--- config.mk ---
export PLATFORM = ihp-sg13g2
export DESIGN_NAME = wb_writeback_unit
export DESIGN_NICKNAME = d
export VERILOG_FILES = /design/src/rtl/wb_pkg.sv /design/src/rtl/wb_load_align.sv /design/src/rtl/wb_writeback_unit.sv
export SDC_FILE = /design/constraint.sdc
export NUM_CORES = 1
export LEC_CHECK = 0
export BUFFER_PORTS_ARGS = -buffer_cell sg13g2_buf_2
export CAP_MARGIN = 20
export CORE_MARGIN = 18
export CORE_UTILIZATION = 57
export DETAILED_ROUTE_END_ITERATION = 8
export MAX_ROUTING_LAYER = Metal4
export PLACE_DENSITY = 0.95
export RECOVER_POWER = 100
export SLEW_MARGIN = 30
export SYNTH_ARGS = -nofsm -noshare
export SYNTH_HDL_FRONTEND = slang
export SYNTH_SLANG_ARGS = --single-unit
--- constraint.sdc ---
create_clock -name i_clock -period 2.1 [get_ports i_clock]
set_input_delay 0.21 -clock i_clock [delete_from_list [all_inputs] [get_ports i_clock]]
set_output_delay 0.21 -clock i_clock [all_outputs]
set_load 0.02 [all_outputs]
--- src/rtl/wb_pkg.sv ---
// wb_pkg: shared load-type encodings, writeback FSM states and link register index
package wb_pkg;
    localparam logic [2:0] LT_LW  = 3'd0;
    localparam logic [2:0] LT_LH  = 3'd1;
    localparam logic [2:0] LT_LHU = 3'd2;
    localparam logic [2:0] LT_LB  = 3'd3;
    localparam logic [2:0] LT_LBU = 3'd4;
    localparam logic [4:0] LINK_REG = 5'd31;
    typedef enum logic {
        IDLE     = 1'b0,
        WAIT_MEM = 1'b1
    } wb_state_t;
endpackage

--- src/rtl/wb_load_align.sv ---
// wb_load_align: little-endian lane select and sign/zero extension of a loaded word
module wb_load_align
    import wb_pkg::*;
(
    input  logic [31:0] i_rdata,
    input  logic [1:0]  i_addr,
    input  logic [2:0]  i_load_type,
    output logic [31:0] o_data
);
    logic [15:0] w_half;
    logic [7:0]  w_byte;
    always_comb begin
        w_half = i_addr[1] ? i_rdata[31:16] : i_rdata[15:0];
        w_byte = i_rdata[{i_addr, 3'b000} +: 8];
        o_data = (i_load_type == LT_LH)  ? {{16{w_half[15]}}, w_half} :
                 (i_load_type == LT_LHU) ? {16'h0, w_half} :
                 (i_load_type == LT_LB)  ? {{24{w_byte[7]}}, w_byte} :
                 (i_load_type == LT_LBU) ? {24'h0, w_byte} : i_rdata;
    end
endmodule

--- src/rtl/wb_writeback_unit.sv ---
// wb_writeback_unit: drives the register-file write port from ALU, jal and load results,
// stalling upstream while a variable-latency load is outstanding.
module wb_writeback_unit
    import wb_pkg::*;
#(
    parameter int TIMEOUT_CYCLES = 256,
    parameter int CNT_W          = 9
) (
    input  logic        i_clock,
    input  logic        i_reset,
    input  logic        i_valid,
    output logic        o_ready,
    input  logic        i_reg_write,
    input  logic        i_mem_to_reg,
    input  logic        i_jal,
    input  logic [4:0]  i_dest,
    input  logic [31:0] i_alu_result,
    input  logic [31:0] i_link_addr,
    input  logic [2:0]  i_load_type,
    input  logic        i_mem_rdata_valid,
    input  logic [31:0] i_mem_rdata,
    output logic        o_wb_en,
    output logic [4:0]  o_wb_addr,
    output logic [31:0] o_wb_data,
    output logic        o_stall,
    output logic        o_load_timeout
);
    wb_state_t        r_state, w_next;
    logic [CNT_W-1:0] r_cnt;
    logic [4:0]       r_dest;
    logic [2:0]       r_type;
    logic [1:0]       r_addr;
    logic             r_wb_en, r_timeout;
    logic [4:0]       r_wb_addr;
    logic [31:0]      r_wb_data;
    logic             w_waiting, w_transfer, w_load, w_done, w_expire, w_wr;
    logic [4:0]       w_wr_addr;
    logic [31:0]      w_wr_data, w_aligned;

    wb_load_align u_align (
        .i_rdata     (i_mem_rdata),
        .i_addr      (r_addr),
        .i_load_type (r_type),
        .o_data      (w_aligned)
    );

    always_comb begin
        w_waiting  = (r_state == WAIT_MEM);
        w_transfer = i_valid & ~w_waiting;
        w_load     = w_transfer & i_reg_write & i_mem_to_reg & ~i_jal;
        w_done     = w_waiting & i_mem_rdata_valid;
        w_expire   = w_waiting & ~i_mem_rdata_valid & (r_cnt == CNT_W'(TIMEOUT_CYCLES - 1));
        w_wr_addr  = w_waiting ? r_dest : (i_jal ? LINK_REG : i_dest);
        w_wr_data  = w_waiting ? w_aligned : (i_jal ? i_link_addr : i_alu_result);
        // $0 is never written, but a load to $0 still waits so memory ordering holds
        w_wr       = (w_done | (w_transfer & i_reg_write & (i_jal | ~i_mem_to_reg))) & (w_wr_addr != 5'd0);
        w_next     = w_load ? WAIT_MEM : ((w_done | w_expire) ? IDLE : r_state);
    end

    always_ff @(posedge i_clock) begin
        if (i_reset) begin
            r_state   <= IDLE;
            r_cnt     <= '0;
            r_dest    <= '0;
            r_type    <= '0;
            r_addr    <= '0;
            r_wb_en   <= 1'b0;
            r_wb_addr <= '0;
            r_wb_data <= '0;
            r_timeout <= 1'b0;
        end else begin
            r_state   <= w_next;
            r_wb_en   <= w_wr;
            r_timeout <= w_expire;
            if (w_load) begin
                r_cnt  <= '0;
                r_dest <= i_dest;
                r_type <= i_load_type;
                r_addr <= i_alu_result[1:0];
            end else if (w_waiting) begin
                r_cnt <= r_cnt + 1'b1;
            end
            if (w_wr) begin
                r_wb_addr <= w_wr_addr;
                r_wb_data <= w_wr_data;
            end
        end
    end

    assign o_ready        = (r_state == IDLE);
    assign o_stall        = ~o_ready;
    assign o_wb_en        = r_wb_en;
    assign o_wb_addr      = r_wb_addr;
    assign o_wb_data      = r_wb_data;
    assign o_load_timeout = r_timeout;
endmodule
**After elaboration in Yosys (flattened, before gate mapping)**

Index checks and enable logic that the tools add are counted.

- Bits in read-only memories: 0
- Latch bits: 0
- Bits in writable memories: 0
- Output and inout port bits: 41
- Flip-flop bits (word level): 59
- Memories: 0

- Multipliers: 0
- Eq/ne operators: 5
- Reductions and logical operators: 3
- $lt $le $gt $ge: 0
- Muxes and demuxes: 11
- Bitwise logic cells: 16
- Shift operators: 1
- Divide/modulo/power cells: 0
- Add/sub/neg operators: 1

Operators by type and width:

| operator | number |
|---|---|
| $mux W32 | 6 |
| $shiftx A32 B6 Y8 | 1 |
| $mux W16 | 1 |
| $mux W5 | 2 |
| $add A9 B1 Y9 const B | 1 |
| $and A1 B1 Y1 | 9 |
| $eq A9 B8 Y1 const B | 1 |
| $eq A3 B2 Y1 const B | 2 |
| $reduce_bool A5 Y1 | 1 |
| $not A1 Y1 | 4 |
| $eq A3 B1 Y1 const B | 1 |
| $eq A3 B3 Y1 const B | 1 |
| $or A1 B1 Y1 | 3 |
| $mux W1 | 2 |
| $reduce_bool A2 Y1 | 1 |
| $reduce_or A2 Y1 | 1 |

**Logic depth before layout (Yosys ltp)**

- Word-level depth: 6
- Mapped depth: 11
- Mapped depth without buffers: 8

**By module**

A second synthesis with hierarchy kept.

- Cell total of the unflattened synthesis: 571
- Area, all modules: 7759.8 µm²

Modules (own cells, without submodules):

| module | area each (µm²) | cells each | sequential area each (µm²) | times used |
|---|---|---|---|---|
| wb_writeback_unit | 6250.6 | 435 | 2890.3 | 1 |
| wb_load_align | 1509.2 | 136 | 0.0 | 1 |

**Worst setup path before layout**

OpenSTA, ideal clock, no wires.

- Path kind: register -> register
- Start: register r_state
- End: register r_wb_data[17], in the netlist o_wb_data[17]
- Cell stages (with the launch flop): 12
- Path buffers: 3
- Data arrival time: 1.142 ns
- Setup slack: 0.835 ns
- Data required time: 1.977 ns
- Setup time: 0.123 ns
- Clock period less this slack: 1.265 ns
- Path through: dfrbpq_1 > buf_16 > nor2b_2 > a22oi_1 > nor2_2 > nor2_2 > nand2b_2 > buf_8 > inv_16 > buf_16 > o21ai_1 > o21ai_1

- Cells in the longest elaborated chain, start to end: 6

Ends and longest elaborated chain:

| element | RTL line | source |
|---|---|---|
| start: declaration | wb_writeback_unit.sv:28 | `wb_state_t r_state, w_next;` |
| start signal: assignment | wb_writeback_unit.sv:72 | `r_state <= w_next;` |
| $not A1 Y1 | wb_writeback_unit.sv:49 | `w_transfer = i_valid & ~w_waiting;` |
| $and A1 B1 Y1 | wb_writeback_unit.sv:49 |  |
| $and A1 B1 Y1 (2 in series) | wb_writeback_unit.sv:56 | `w_wr = (w_done \| (w_transfer & i_reg_write & (i_jal \| ~i_mem_to_reg))) & (w_wr_addr != 5'd0);` |
| $or A1 B1 Y1 | wb_writeback_unit.sv:56 |  |
| $and A1 B1 Y1 | wb_writeback_unit.sv:56 |  |
| end signal: assignment | wb_writeback_unit.sv:85 | `r_wb_data <= w_wr_data;` |
| end: declaration | wb_writeback_unit.sv:35 | `logic [31:0] r_wb_data;` |

Several ways; a longest one is shown, not always the timed one.
A chain may end at the register's enable or synchronous reset.

**Worst setup path after layout**

- Start: register r_state
- End: register r_wb_data[27], in the netlist o_wb_data[27]

The elaborated chain is that of the path after synthesis.

==> results <==
- The flow ran to the end, but the final reports show violations.
- The checks that failed: fanout limit.
- The initial utilization of the core area, before any placement, comes to 58.7%.
- The repair_antennas step left the layout with diodes totalling 0.
- The number of max-fanout violations in the final report is 1.
- No sink is reached through more buffers than the 2 on the longest clock path.
- Based on the critical path, the design can be clocked at up to 545 MHz.
- The aggregate global routing overflow is 0.
- Data on the critical path arrives at its endpoint at 2.04 ns.
- The sequential share of power is 55.6%.
- The fraction of the yosys area taken by sequential cells is 37.5%.
- The clock reaches the later pin of the worst-skew pair after 0.34 ns.
- Summed over all nets, the switching power comes to 0.554 mW.
- TritonCTS built the clock tree.
- The category of the critical setup timing path is reg -> reg.
- The worst hold-check path type is in -> reg.
- The overall via count from detail_route is 4643.
- The final weighted congestion in routability-driven placement is 0.705.
- Using the TritonRoute via totals, the vias-per-cell ratio works out to 6.05.
- The total core area is 0.0131 mm².
- The dominant cell by count in the synthesized netlist is sg13g2_o21ai_1.
- The launching element type of the critical path is a flip-flop.
- The floorplan step defined a die boundary enclosing 0.0232 mm².
- Setup repair after global routing left no endpoint under its margin.
- The number of nets still failing antenna checks after routing is 0.
- The largest driver fanout on the critical path is 8.
- In this run the core area contains 30 standard-cell rows.
- For this run, the number of Yosys warnings is 1.
- The number of buffers inserted by post-CTS setup repair is 0.
- Ranked by total cell area, the synthesized netlist is headed by sg13g2_dfrbpq_1 38%, sg13g2_o21ai_1 14%, sg13g2_mux2_1 9.7%, sg13g2_a21oi_1 6.4%, sg13g2_nand2_1 6.0%.
- The clock tree root buffer cell is sg13g2_buf_4.
- On the final layout, the worst clock skew is 0.00989 ns.
- The count of input and output buffers is 151.
- Setup violations remaining at the end of the flow were counted as 0.
- The average detailed-routed wire length per instance is 26.1 µm.
- In this run, the number of DRC markers left after iteration 0 of detailed routing was 449.
- From synthesis to final layout, the design area changed by 25.7%.
- The cell area that synthesis handed to floorplanning was 0.00770 mm².
- The final routed wirelength across all metal layers is 20000 µm.
- The hold buffer count at cts is 0.
- The number of pins exceeding their max-slew limit in the final report is 0.
- The power per cell area is 296 mW/mm².
- The fraction of layout instances using a drive strength above 1 is 18.4%.
- The number of global-route vias before repair is 4557.
- Sorting the synthesized cells by how often they occur yields 121 x sg13g2_o21ai_1, 64 x sg13g2_nand2_1, 59 x sg13g2_dfrbpq_1.
- The sum of net half-perimeters after detailed placement is 16700 µm.
- The H-tree was split into 4 levels.
- The cell accounting for the most synthesized area is sg13g2_dfrbpq_1.
- The die boundary width is 152 µm.
- For this run, the post-layout net count is 875.
- The worst max-slew margin expressed relative to the limit is 82.8%.
- A synthesized cell averages 14.6 µm².
- Entering global routing, the biggest net connects 17 pins.
- The required arrival time at the worst endpoint is 2.30 ns.
- At the pin with the least slew margin, the transition time is 0.430 ns.
- Combinational cells account for 12.3% of the total power.
- The total negative setup slack is 0 ns.
- The number of hold violations in the final report was 0.
- The first global-routing pass estimated 31000 µm of wire.
- The largest voltage drop on the vdd net is 0.00682 V.
- The sort of element at the end of the critical path is a flip-flop.
- The internal power of the cells is 2.31 mW.
- The worst path needs 1.84 ns of the cycle, external delays included.
- After synthesis the netlist holds a flip-flop and latch count of 59.
- Clock tree synthesis found a total of 59 sinks.
- The count of maximum capacitance violations is 0.
- The first detailed-routing pass ran for 5 iterations.
- After clock tree synthesis, the clock-pin slew on the worst setup and hold paths is 0.03 ns.
- The initial antenna violation count is 0.
- The total of fill cells in the finished design is 607.
- The overall global routing resource usage is 16.3%.
- Summed over all cells, the static leakage comes to 274 nW.
- The number of buffers added by the clock tree synthesis step is 17.
- The fraction of synthesized cell area taken by the top area cell type is 37.5%.
- Across the placement rows, the number of tap cells is 0.
- Among all flip-flop cells after synthesis, the most frequent one is sg13g2_dfrbpq_1.
- For this design the top-level I/O count stands at 152.
- The number of gates resized after CTS is 0.
- The die is 152 µm tall.
- The number of instances in the synthesized netlist is 528.
- The number of unique standard cell types used by synthesis is 39.
- After detailed routing, the number of remaining DRC violations is 0.
- The share of the core filled with cells is 73.8%.
- The share of the cycle needed by the critical path after routing is 87.4%.
- The switching portion of total power is 19.3%.
- Per report_power, the clock group accounts for 32.1% of the total.
==> power groups by stage <==
stage | clock network [mW] | logic, mW | registers, mW
2_1_floorplan | 0 | 0.181 | 1.63
3_3_place_gp | 0 | 0.337 | 1.61
3_5_place_dp | 0 | 0.352 | 1.61
4_1_cts | 0.931 | 0.355 | 1.60
5_1_grt | 0.991 | 0.382 | 1.60
6_report | 0.920 | 0.352 | 1.59
==> final timing paths <==
kind,start,cells past startpoint,end,slack (ns)
worst max-delay path,r_state,11,o_wb_data[27],0.26
worst min-delay path,i_load_type[2],3,r_type[2],0.05
worst max register to register,r_state,11,o_wb_data[27],0.26
worst min register to register,o_wb_data[12],2,o_wb_data[12],0.28
==> critical path: stages, from the launching register on <==
cell and delay, ns:
sg13g2_dfrbpq_1 0.21, sg13g2_buf_1 0.16, sg13g2_inv_2 0.09, sg13g2_and4_1 0.18
sg13g2_a21oi_2 0.09, sg13g2_nor2_2 0.18, sg13g2_nand2b_2 0.23, sg13g2_inv_16 0.05
sg13g2_buf_4 0.11, sg13g2_buf_1 0.17, sg13g2_o21ai_1 0.10, sg13g2_o21ai_1 0.12
==> cells by family (layout without fill, tap and decap cells) <==
logic type	after synthesis	in the layout	synth area share (%)
and+or+nand+nor	152	152	16.9
AOI/OAI and AO/OA	198	198	24.5
other	1	59	0.0942
DFF	59	59	37.5
buffers and inverters	65	246	8.81
muxes	42	42	10.2
xor gates and xnor gates	11	11	2.07
==> through the flow <==
step | setup slack, ns | instances | cell area (µm²) | power (mW) | hold WS [ns]
2_1_floorplan | 0.835 | 586 | 8120 | 1.81 | 0.278
3_3_place_gp | 0.467 | 745 | 9350 | 1.95 | 0.270
3_5_place_dp | 0.323 | 745 | 9350 | 1.96 | 0.275
4_1_cts | 0.272 | 767 | 9770 | 2.88 | 0.0372
5_1_grt | 0.0945 | 767 | 9690 | 2.97 | 0.0198
6_report | 0.265 | 767 | 9690 | 2.87 | 0.0526
==> state kept, by name, indices dropped and copies added (netlist names) <==
| name | cells |
|---|---|
| o_wb_addr | 5 |
| r_cnt | 9 |
| o_wb_en | 1 |
| r_addr | 2 |
| r_dest | 5 |
| r_type | 3 |
| r_state | 1 |
| o_wb_data | 32 |
| o_load_timeout | 1 |
==> per-layer routing <==
metal   GRT usage, %  vias to the layer above  wire (µm)
Metal5             -                        -          0
Metal4          1.20                        0       1800
Metal3          15.9                      291       7830
Metal2          31.9                     2050      10400
Metal1             -                     2302          -
==> cell usage in the layout, fill, tap and decap left out, types with 6 or more instances in the layout <==
cell type	netlist	final
sg13g2_nand3_1	7	7
sg13g2_buf_1	24	92
sg13g2_o21ai_1	121	121
sg13g2_a221oi_1	8	8
sg13g2_xnor2_1	6	6
sg13g2_mux2_1	41	41
sg13g2_nor2_1	19	19
sg13g2_or2_1	11	11
sg13g2_a21oi_1	54	55
sg13g2_buf_8	3	16
sg13g2_buf_2	11	111
sg13g2_dfrbpq_1	59	59
sg13g2_nand2b_1	9	9
sg13g2_inv_1	18	23
sg13g2_tiehi	1	59
sg13g2_nand2_1	64	64
sg13g2_nor2b_1	13	14
sg13g2_a22oi_1	9	9
==> area by class of cell <==
| cell class | instances | area [µm²] | area share (%) |
|---|---|---|---|
| multi-input combinational | 403 | 4120 | 42.5 |
| sequential | 59 | 2890 | 29.8 |
| clock buffer | 17 | 392 | 4.05 |
| clock inverter | 5 | 27.2 | 0.281 |
| timing repair buffer | 204 | 1690 | 17.4 |
| tie | 59 | 428 | 4.42 |
| inverter | 20 | 140 | 1.44 |
(Power assumes the default switching activity.)
